[config.mk]
export PLATFORM = ihp-sg13g2
export DESIGN_NAME = obsidian_writeback_unit
export DESIGN_NICKNAME = d
export VERILOG_FILES = /design/src/rtl/obsidian_writeback_unit.sv
export SDC_FILE = /design/constraint.sdc
export NUM_CORES = 1
export LEC_CHECK = 0
export BUFFER_PORTS_ARGS = -buffer_cell sg13g2_buf_1
export CORE_UTILIZATION = 45
export DETAILED_ROUTE_END_ITERATION = 12
export PLACE_DENSITY = 0.81
export SETUP_SLACK_MARGIN = 0.3
export SLEW_MARGIN = 0
export SYNTH_ARGS = -nofsm -noshare
export SYNTH_HDL_FRONTEND = slang
export SYNTH_SLANG_ARGS = --single-unit
[constraint.sdc]
create_clock -name clk -period 1.4 [get_ports clk]
set_input_delay 0.07 -clock clk [delete_from_list [all_inputs] [get_ports clk]]
set_output_delay 0.07 -clock clk [all_outputs]
set_load 0.05 [all_outputs]
[src/rtl/obsidian_writeback_unit.sv]
// Obsidian writeback stage: selects ALU/load/link result, aligns and extends loads,
// holds it in a stallable output register for the register-file port, counts retirements.
module obsidian_writeback_unit #(
  parameter int unsigned DATA_W   = 32,
  parameter int unsigned ADDR_W   = 5,
  parameter int unsigned CNT_W    = 32,
  parameter int unsigned ZERO_REG = 1,
  localparam int unsigned OFF_W   = $clog2(DATA_W / 8)
) (
  input  logic              clk,
  input  logic              rst_n,
  input  logic              in_valid,
  output logic              in_ready,
  input  logic              in_reg_write,
  input  logic [1:0]        in_wb_sel,
  input  logic [1:0]        in_mem_size,
  input  logic              in_mem_unsigned,
  input  logic [OFF_W-1:0]  in_byte_off,
  input  logic [DATA_W-1:0] in_mem_data,
  input  logic [DATA_W-1:0] in_alu_data,
  input  logic [DATA_W-1:0] in_link_data,
  input  logic [ADDR_W-1:0] in_rd,
  input  logic              flush,
  input  logic              wb_stall,
  output logic              wb_valid,
  output logic              wb_reg_write,
  output logic [ADDR_W-1:0] wb_rd,
  output logic [DATA_W-1:0] wb_data,
  output logic [CNT_W-1:0]  retire_count
);

  logic              wb_valid_q, wb_valid_d;
  logic              wb_reg_write_q, wb_reg_write_d;
  logic [ADDR_W-1:0] wb_rd_q, wb_rd_d;
  logic [DATA_W-1:0] wb_data_q, wb_data_d;
  logic [CNT_W-1:0]  retire_q, retire_d;

  logic [OFF_W-1:0]  off_eff;
  logic [63:0]       raw64, shifted, load64;
  logic              sext;
  logic [DATA_W-1:0] result;
  logic              accept, consume, rd_is_zero;

  // Load alignment: offset bits finer than the access size are dropped, then
  // the datum is shifted down and extended in a 64-bit workspace.
  always_comb begin
    off_eff = '0;
    load64  = '0;
    case (in_mem_size)
      2'd0:    off_eff = in_byte_off;
      2'd1:    off_eff = in_byte_off & ~OFF_W'(1);
      2'd2:    off_eff = in_byte_off & ~OFF_W'(3);
      default: off_eff = '0;
    endcase
    raw64   = 64'(in_mem_data);
    shifted = raw64 >> {off_eff, 3'b000};
    sext    = !in_mem_unsigned;
    case (in_mem_size)
      2'd0:    load64 = {{56{sext & shifted[7]}},  shifted[7:0]};
      2'd1:    load64 = {{48{sext & shifted[15]}}, shifted[15:0]};
      2'd2:    load64 = {{32{sext & shifted[31]}}, shifted[31:0]};
      default: load64 = shifted;
    endcase
  end

  always_comb begin
    case (in_wb_sel)
      2'd1:    result = DATA_W'(load64);
      2'd2:    result = in_link_data;
      default: result = in_alu_data;
    endcase
  end

  assign in_ready   = !(wb_valid_q && wb_stall) && !flush;
  assign accept     = in_valid && in_ready;
  assign consume    = wb_valid_q && !wb_stall && !flush;
  assign rd_is_zero = (ZERO_REG != 0) && (in_rd == '0);

  // Output register: flush beats accept beats consume.
  always_comb begin
    wb_valid_d     = wb_valid_q;
    wb_reg_write_d = wb_reg_write_q;
    wb_rd_d        = wb_rd_q;
    wb_data_d      = wb_data_q;
    retire_d       = retire_q;
    if (flush) begin
      wb_valid_d = 1'b0;
    end else if (accept) begin
      wb_valid_d     = 1'b1;
      wb_reg_write_d = in_reg_write && !rd_is_zero;
      wb_rd_d        = in_rd;
      wb_data_d      = result;
    end else if (consume) begin
      wb_valid_d = 1'b0;
    end
    if (consume) begin
      retire_d = retire_q + CNT_W'(1);
    end
  end

  always_ff @(posedge clk or negedge rst_n) begin
    if (!rst_n) begin
      wb_valid_q     <= 1'b0;
      wb_reg_write_q <= 1'b0;
      wb_rd_q        <= '0;
      wb_data_q      <= '0;
      retire_q       <= '0;
    end else begin
      wb_valid_q     <= wb_valid_d;
      wb_reg_write_q <= wb_reg_write_d;
      wb_rd_q        <= wb_rd_d;
      wb_data_q      <= wb_data_d;
      retire_q       <= retire_d;
    end
  end

  assign wb_valid     = wb_valid_q;
  assign wb_reg_write = wb_reg_write_q;
  assign wb_rd        = wb_rd_q;
  assign wb_data      = wb_data_q;
  assign retire_count = retire_q;

endmodule

==> results of run 1 <==
-- state kept, by name, summed over array words and instances (netlist names) --
name          cells
wb_rd             5
retire_count     32
wb_reg_write      1
wb_valid          1
wb_data          32
-- cell type report --
type                    instances  area (um2)
clock buffers                  22         428
repair buffers                299        2530
inverters                       4        21.8
fillers                       859        6370
multi-input cells             349        4050
flip-flops and latches         71        3510
clock inverters                 9        49.0
-- metal layers --
| metal | part of all wire (%) | GRT usage (%) | up-vias |
|---|---|---|---|
| Metal5 | 0 | 0 | - |
| Metal4 | 5.7 | 0.715 | 0 |
| Metal3 | 45 | 15.9 | 215 |
| Metal2 | 49 | 25.7 | 2083 |
| Metal1 | - | - | 2290 |
-- report_power, final --
part / total, mW / internal [mW] / switching (mW)
Clock: 1.51 / 0.920 / 0.589
Sequential: 3.16 / 3.07 / 0.0900
Combinational: 1.30 / 0.439 / 0.859
-- placed cells by master (no fill, tap or decap) --
cell	count
buf_1	259
a21oi_2	3
dfrbpq_1	51
nand2_1	30
o21ai_1	41
nor2b_1	2
mux2_1	59
and2_1	7
dfrbpq_2	20
nor4_1	1
xnor2_1	25
buf_2	12
xor2_1	7
a221oi_1	8
nand2b_2	2
nand4_1	12
nor2_1	6
and2_2	2
buf_8	22
nand3_1	17
nand2b_1	25
and4_1	3
nand2_2	18
a21oi_1	40
dlygate4sd3_1	25
nor3_1	3
nor2_2	4
or4_1	1
buf_4	3
a22oi_1	26
and3_1	4
inv_1	13
nor3_2	2
nand3b_1	1
-- logic make-up after synthesis --
group | synth area share (%)
compound gates | 14.7
xor+xnor | 5.87
buf+inv | 5.90
flops | 44.0
mux | 13.5
simple gates | 15.9
-- per-stage QoR --
| stage | cell area (um2) | hold WS [ns] |
|---|---|---|
| floorplan | 8150 | 0.126 |
| global placement | 9360 | 0.226 |
| detailed placement | 9370 | 0.232 |
| CTS | 10400 | 0.00419 |
| global route | 10600 | 0.00763 |
| finish | 10600 | 0.0236 |
-- tightest hold or removal path, delay by kind of cell --
family / cells / cell delay, ns
AND/OR/NAND/NOR: 1 / 0.09
buffers and inverters: 1 / 0.08
AO/OA/AOI/OAI: 1 / 0.08
-- worst min path at each step --
| stage | start | end | slack (ns) | cells past startpoint |
|---|---|---|---|---|
| 2_1_floorplan | flush | wb_valid | 0.13 | 1 |
| 5_1_grt | in_alu_data[0] | wb_data[0] | 0.008 | 4 |
| 4_1_cts | in_alu_data[6] | wb_data[6] | 0.004 | 4 |
| 6_report | in_valid | wb_data[15] | 0.02 | 3 |
| 3_3_place_gp | flush | wb_valid | 0.23 | 2 |
| 3_5_place_dp | flush | wb_valid | 0.23 | 2 |
-- repair_timing --
item                                    4_1_cts  5_1_grt
pin swaps                                    12        7
setup buffers                                22       12
hold endpoints to repair                     23        0
gates resized for setup                       8       11
endpoints found under the setup margin       29       50
hold buffers                                 25        0
==> flow_summary.json, run 1 <==
{
  "cts_buffers": 17,
  "drt-wirelength-per-cell_um": 28.8,
  "start_kind": "flop",
  "critical_path_required_ns": 1.61,
  "antenna_cells": 0,
  "maxCapViolations": 0,
  "setup_viol": 0,
  "clkTransAtPathRegs_ns": 0.03,
  "fin_crit_sh_pct": 82.7,
  "p_leak_nw": 472,
  "critPathMaxFanout": 4,
  "n_tap_cell": 0,
  "antenna_found_initial": 0,
  "grt_usage_pct": 10.3,
  "tns_ns": 0,
  "die_w_um": 168,
  "p_total_mw": 5.97,
  "violations": "fanout limit",
  "drive_above_1_share_pct": 11.7,
  "crit_path_start": "retire_count[2]",
  "grt_pass1_wl_mm": 32.4,
  "crit_buf_inv": 2,
  "cts-root-buf": "buf_4",
  "drv_fanout": 1,
  "slew_headroom_pct": 87.7,
  "dp.cells": 664,
  "grt_max_degree": 17,
  "min_period_ns": 1.16,
  "drcViolationCount": 0,
  "slew_violations": 0,
  "synthMostInstantiatedCell": "dfrbpq_1",
  "fmax_ghz": 0.863,
  "fin_util_pct": 62.4,
  "wl_metal4_mm": 1.24,
  "crit_top_cell": "nand3_1",
  "crit_arrival_ns": 1.37,
  "netlist_top_cells_count": "dfrbpq_1, mux2_1, nand2_1",
  "clockBufferDepth": 2,
  "cellPowerDensity_nw_per_um2": 564,
  "dieArea_um2": 28100,
  "drt_iter0_markers": 280,
  "synthCells": 461,
  "finalNonFillerCells": 754,
  "cts_max_level": 4,
  "grt_overflow": 0,
  "crit_slowest_cell": "dfrbpq_2",
  "dp_hpwl_mm": 16.9,
  "core_area_um2": 17000,
  "crit_end": "retire_count[26]",
  "clk_latency_ns": 0.33,
  "cp-end-kind": "flop",
  "synth_top_area_share_pct": 44.0,
  "final_hold_viol_count": 0,
  "seq_area_frac_synth_pct": 44.0,
  "ant_nets": 0,
  "cts_tree": "built",
  "r2r-start": "retire_count[2]",
  "port_buffers": 185,
  "path_cells": "nand3_1, nor3_2, buf_2, and4_1, buf_1, nand3_1, xnor2_1",
  "setup_slack_ns": 0.242,
  "viasPerCell": 6.08,
  "grt_pass1_vias": 4605,
  "worst-r2r-cell-count": 7,
  "avgSynthCellArea_um2": 17.2,
  "finClkSkew_ns": 0.00358,
  "critical_path_class": "reg2reg",
  "yosys.area.top_type": "dfrbpq_1",
  "vias": 4588,
  "rsz0062_at_grt": "true",
  "gp_congestion": 0.616,
  "synth-seq-cells": 71,
  "first_pass_iters": 5,
  "wl_metal2_mm": 10.7,
  "area_delta_synth_final_pct": 34.0,
  "cp_num_cells": 7,
  "wl_metal3_mm": 9.72,
  "syn-cell-area_um2": 7910,
  "fin_nets": 856,
  "hp-class": "in2reg",
  "synth_cell_types": 30,
  "r2r_end": "retire_count[26]",
  "yosys-top-cells-area": "dfrbpq_1, mux2_1, a21oi_1, o21ai_1, xnor2_1",
  "tightest_slew_ns": 0.308,
  "r2r_slack_ns": 0.24,
  "clkSinkCount": 71,
  "dieHeight_um": 168,
  "ys.flop_type": "dfrbpq_1",
  "core.rowCount": 34,
  "dp_slack_ns": 0.103,
  "cpLargestDelayFamily": "simple AND/OR/NAND/NOR gates",
  "wl_mm": 21.7,
  "io_pins": 186,
  "run_status": "finished with violations",
  "ir_drop_mv": 7.72,
  "slowest_delay_ns": 0.18,
  "ys_warn_count": 1,
  "initial_core_util_pct": 46.6,
  "syn_nets": 575
}
Power figures use the tool's default switching activity.
==> run 2: changes to the inputs <==
--- a/config.mk
+++ b/config.mk
@@ -8,7 +8,7 @@
 export BUFFER_PORTS_ARGS = -buffer_cell sg13g2_buf_1
 export CORE_UTILIZATION = 45
 export DETAILED_ROUTE_END_ITERATION = 12
-export PLACE_DENSITY = 0.81
+export PLACE_DENSITY = 0.84
 export SETUP_SLACK_MARGIN = 0.3
 export SLEW_MARGIN = 0
 export SYNTH_ARGS = -nofsm -noshare
==> constraint.sdc (replaced) <==
create_clock -name clk -period 0.95 [get_ports clk]
set_input_delay 0.0475 -clock clk [delete_from_list [all_inputs] [get_ports clk]]
set_output_delay 0.0475 -clock clk [all_outputs]
set_load 0.05 [all_outputs]
==> run 2 against run 1 <==
The run ends with fanout limit, setup timing unresolved. Fmax decreased by 19%. Critical path type unchanged. Global-route usage up 3.1 points. Via count is 24% higher. Sequential cell count unchanged. Worst hold slack improved by 0.0019 ns. Critical path depth fell by 2. Count of clock-buffer cells in the layout increased by 1.
==> flow_summary.json, run 2 (synthesis results as in run 1) <==
{
  "netSwitchingPower_mw": 2.76,
  "slowest_delay_ns": 0.26,
  "dieHeight_um": 168,
  "initial_core_util_pct": 46.6,
  "violations": "fanout limit, setup timing",
  "die_w_um": 168,
  "dp_slack_ns": -0.309,
  "dieArea_um2": 28100,
  "critPathMaxFanout": 4,
  "grt_overflow": 0,
  "wl_mm": 30.6,
  "drcViolationCount": 0,
  "clk_latency_ns": 0.34,
  "hp-class": "in2reg",
  "port_buffers": 185,
  "slew_violations": 0,
  "ir_drop_mv": 13.0,
  "hold_start": "in_alu_data[5]",
  "path_cells": "nand4_1, nor3_1, and4_2, nand4_1, xnor2_1",
  "clockBufferDepth": 2,
  "io_pins": 186,
  "clkSinkCount": 71,
  "layout.cells.most_common_list": "buf_1, buf_8, dfrbpq_2",
  "combPwrFrac_pct": 31.8,
  "rsz0062_at_grt": "true",
  "slew_headroom_pct": 86.0,
  "antenna_found_initial": 0,
  "first_pass_iters": 4,
  "cts-root-buf": "buf_4",
  "drt-wirelength-per-cell_um": 35.0,
  "fin_nets": 977,
  "grt_pass1_vias": 5264,
  "grt_pass1_wl_mm": 41.3,
  "core_area_um2": 17000,
  "fmax_ghz": 0.700,
  "cts_tree": "built",
  "drv_fanout": 1,
  "p_leak_nw": 367,
  "holdWs_ns": 0.0256,
  "crit_buf_inv": 0,
  "ant_nets": 0,
  "cts_buffers": 17,
  "finalNonFillerCells": 876,
  "placed_cell_area_um2": 10100,
  "hold_depth": 4,
  "fin_util_pct": 85.8,
  "critical_path_required_ns": 1.17,
  "final_area_um2": 14600,
  "grt_usage_pct": 13.4,
  "viasPerCell": 6.51,
  "antenna_cells": 0,
  "min_period_ns": 1.43,
  "gp_congestion": 0.628,
  "clockPowerShare_pct": 22.4,
  "cp_num_cells": 5,
  "core.rowCount": 34,
  "tightest_slew_ns": 0.351,
  "r2r-start": "retire_count[21]",
  "finClkSkew_ns": 0.00701,
  "cell_internal_pwr_mw": 7.76,
  "setup_slack_ns": -0.478,
  "clkTransAtPathRegs_ns": 0.04,
  "crit_slowest_cell": "and4_2",
  "crit_arrival_ns": 1.64,
  "worst-r2r-cell-count": 5,
  "p_total_mw": 10.5,
  "n_tap_cell": 0,
  "dp.cells": 730,
  "crit_path_start": "retire_count[21]",
  "drive_above_1_share_pct": 36.4,
  "critical_path_class": "reg2reg",
  "cts_max_level": 4,
  "crit_top_cell": "nand4_1",
  "seqPwrFrac_pct": 45.8,
  "layout_commonest_cell": "buf_1",
  "setup_viol": 68,
  "cpLargestDelayFamily": "simple AND/OR/NAND/NOR gates",
  "grt_max_degree": 17,
  "switching_share_pct": 26.2,
  "tns_ns": -12.95,
  "dp_hpwl_mm": 18.4,
  "area_delta_synth_final_pct": 84.1,
  "cp-end-kind": "flop",
  "vias": 5700,
  "drt_iter0_markers": 523,
  "start_kind": "flop",
  "run_status": "finished with violations",
  "final_hold_viol_count": 0,
  "fin_crit_sh_pct": 150,
  "maxCapViolations": 0,
  "cellPowerDensity_nw_per_um2": 722
}
## run 2: metal layers
| metal | vias up | routed length [um] | GRT usage (%) |
|---|---|---|---|
| Metal5 | - | 33 | 0 |
| Metal3 | 397 | 12100 | 17.6 |
| Metal2 | 2754 | 16000 | 37.4 |
| Metal4 | 6 | 2490 | 1.02 |
| Metal1 | 2543 | - | - |
## run 2: power by group through the flow
stage	clock (mW)	combinational [mW]	sequential, mW
after global placement	0	1.90	4.68
after CTS	2.28	3.01	4.79
after global routing	2.48	3.49	4.84
after detailed placement	0	1.94	4.69
final	2.35	3.35	4.81
after floorplan	0	0.655	5.33
## run 2: worst register-to-register path: stages (launching register included)
cell	delay [ns]
dfrbpq_2	0.20
nand4_1	0.25
nor3_1	0.23
and4_2	0.27
nand4_1	0.20
xnor2_1	0.15
## run 2: final cells by class
type                            instances  area, um2
Clock buffer                           23        435
Clock inverter                          9       49.0
Fill cell                             481       2410
Inverter                                4       21.8
Multi-Input combinational cell        349       4200
Sequential cell                        71       3610
Timing Repair Buffer                  420       6250
## run 2: path summary, 6_finish.rpt
check	endpoint	slack, ns
setup / recovery	retire_count[27]	-0.48
hold / removal	wb_data[5]	0.03
setup reg to reg	retire_count[27]	-0.48
hold reg to reg	wb_rd[0]	0.33
max in group asynchronous	retire_count[4]	0.50
min in group asynchronous	retire_count[26]	0.12
## run 2: what timing repair did
| action | 4_1_cts | 5_1_grt |
|---|---|---|
| setup buffers | 53 | 30 |
| gates resized for setup | 378 | 57 |
| hold endpoints to repair | 29 | 0 |
| hold buffers | 31 | 0 |
| pin swaps | 34 | 23 |
| gates cloned | 0 | 0 |
| setup endpoints to repair | 141 | 143 |
==> run 3: changes to the inputs <==
--- a/config.mk
+++ b/config.mk
@@ -5,11 +5,12 @@
 export SDC_FILE = /design/constraint.sdc
 export NUM_CORES = 1
 export LEC_CHECK = 0
-export BUFFER_PORTS_ARGS = -buffer_cell sg13g2_buf_1
+export BUFFER_PORTS_ARGS = -buffer_cell sg13g2_buf_2
 export CORE_UTILIZATION = 45
 export DETAILED_ROUTE_END_ITERATION = 12
 export PLACE_DENSITY = 0.84
 export SETUP_SLACK_MARGIN = 0.3
+export SKIP_CTS_REPAIR_TIMING = 1
 export SLEW_MARGIN = 0
 export SYNTH_ARGS = -nofsm -noshare
 export SYNTH_HDL_FRONTEND = slang
==> run 3 against run 2 <==
The flow still finishes with violations (fanout limit, setup timing). Register-to-register slack improved by 0.15 ns. Critical path type unchanged. Clock skew increased by 0.00078 ns. Worst hold slack got worse by 0.018 ns. Critical path depth unchanged. Clock power decreased by 2%. Sequential cell count unchanged. Sequential power about the same. Critical endpoint unchanged. Final cell count decreased by 4.1%.
==> flow_summary.json, run 3 (synthesis results as in run 1) <==
{
  "run_status": "finished with violations",
  "violations": "fanout limit, setup timing",
  "cts_max_level": 4,
  "grt_pass1_wl_mm": 33.9,
  "crit_slowest_cell": "and4_1",
  "slew_violations": 0,
  "slowest_delay_ns": 0.25,
  "antenna_cells": 0,
  "ir_drop_mv": 15.5,
  "wl_mm": 29.1,
  "clkTransAtPathRegs_ns": 0.03,
  "initial_core_util_pct": 46.6,
  "dp_hpwl_mm": 18.7,
  "cts_tree": "built",
  "finClkSkew_ns": 0.00779,
  "grt_pass1_vias": 4654,
  "dieHeight_um": 168,
  "ant_nets": 0,
  "drv_fanout": 1,
  "cp-end-kind": "flop",
  "grt_overflow": 0,
  "clockBufferDepth": 2,
  "holdPathEnd": "wb_data[0]",
  "wl_metal2_mm": 15.5,
  "fmax_ghz": 0.782,
  "p_total_mw": 10.1,
  "slew_headroom_pct": 85.6,
  "drcViolationCount": 0,
  "final_hold_viol_count": 0,
  "finalNonFillerCells": 840,
  "drt-wirelength-per-cell_um": 34.7,
  "r2r_end": "retire_count[27]",
  "core_area_um2": 17000,
  "cts-root-buf": "buf_4",
  "clkSinkCount": 71,
  "nFillCells": 522,
  "final_area_um2": 14300,
  "maxCapViolations": 0,
  "critical_path_required_ns": 1.17,
  "hold_start": "in_alu_data[0]",
  "tightest_slew_ns": 0.362,
  "setup_viol": 68,
  "rsz0062_at_grt": "true",
  "worst-r2r-cell-count": 5,
  "cellPowerDensity_nw_per_um2": 708,
  "r2r_slack_ns": -0.33,
  "fin_util_pct": 84.4,
  "core.rowCount": 34,
  "min_period_ns": 1.28,
  "die_w_um": 168,
  "dieArea_um2": 28100,
  "wl_metal4_mm": 2.36,
  "layout.cells.most_common_list": "buf_2, buf_8, buf_1",
  "p_leak_nw": 374,
  "clk_latency_ns": 0.34,
  "crit_top_cell": "nand4_1",
  "dp_slack_ns": -0.182,
  "crit_arrival_ns": 1.49,
  "fin_nets": 942,
  "drt_iter0_markers": 563,
  "port_buffers": 185,
  "start_kind": "flop",
  "io_pins": 186,
  "fin_crit_sh_pct": 135,
  "critPathMaxFanout": 4,
  "r2r-start": "retire_count[21]",
  "gp_congestion": 0.609,
  "n_tap_cell": 0,
  "area_delta_synth_final_pct": 81.2,
  "grt_max_degree": 17,
  "holdWs_ns": 0.00768,
  "setup_slack_ns": -0.329,
  "layout_commonest_cell": "buf_2",
  "hold_depth": 4,
  "viasPerCell": 6.45,
  "antenna_found_initial": 0,
  "path_cells": "nand4_1, nor3_1, and4_1, nand4_1, xnor2_1",
  "wl_metal3_mm": 11.2,
  "tns_ns": -8.85,
  "grt_usage_pct": 10.8,
  "placed_cell_area_um2": 10400,
  "cts_buffers": 17,
  "first_pass_iters": 4,
  "drive_above_1_share_pct": 49.2,
  "hp-class": "in2reg",
  "vias": 5415,
  "critical_path_class": "reg2reg",
  "dp.cells": 728
}
[run 3: changes by cell type in the layout (fill, tap and decap cells not counted), moves of 2 or more]
cell / delta
buf_2: +102
buf_1: -139
buf_16: -6
dfrbpq_2: -4
buf_8: +5
nor2_2: -2
nor2_1: +2
buf_4: +2
dfrbpq_1: +4
[run 3: how the worst max path moves through the flow]
| stage | from | endpoint | slack (ns) | depth (start not counted) |
|---|---|---|---|---|
| floorplan | retire_count[8] | retire_count[27] | -0.24 | 7 |
| global placement | retire_count[6] | retire_count[11] | -0.11 | 6 |
| detailed placement | in_byte_off[1] | wb_data[13] | -0.18 | 7 |
| CTS | retire_count[2] | retire_count[11] | -0.15 | 6 |
| global route | retire_count[2] | retire_count[27] | -0.40 | 6 |
| finish | retire_count[21] | retire_count[27] | -0.33 | 5 |
[run 3: final cells by class]
| class | count | area (um2) | share of cell area, % |
|---|---|---|---|
| multi-input combinational | 349 | 4180 | 29.2 |
| inverter | 4 | 21.8 | 0.152 |
| sequential | 71 | 3600 | 25.1 |
| timing repair buffer | 385 | 6040 | 42.2 |
| clock inverter | 9 | 49.0 | 0.342 |
| clock buffer | 22 | 428 | 2.99 |
[run 3: metal layers]
layer / vias to the layer above / track usage [%] / part of all wire (%)
Metal1: 2462 / - / -
Metal3: 340 / 15.8 / 38
Metal2: 2608 / 28.8 / 53
Metal4: 5 / 0.228 / 8.1
Metal5: - / 0 / 0.082
[run 3: power breakdown]
part           total (mW)  switching (mW)  internal, mW
clock                2.30           0.947          1.36
combinational        3.02            1.47          1.55
sequential           4.81           0.213          4.60
total                10.1            2.63          7.51
[run 3: worst max-delay path: cells and delay by family, from the launching register on]
| family | cells | cell delay [ns] |
|---|---|---|
| XOR/XNOR | 1 | 0.14 |
| flip-flops | 1 | 0.20 |
| AND/OR/NAND/NOR | 4 | 0.82 |
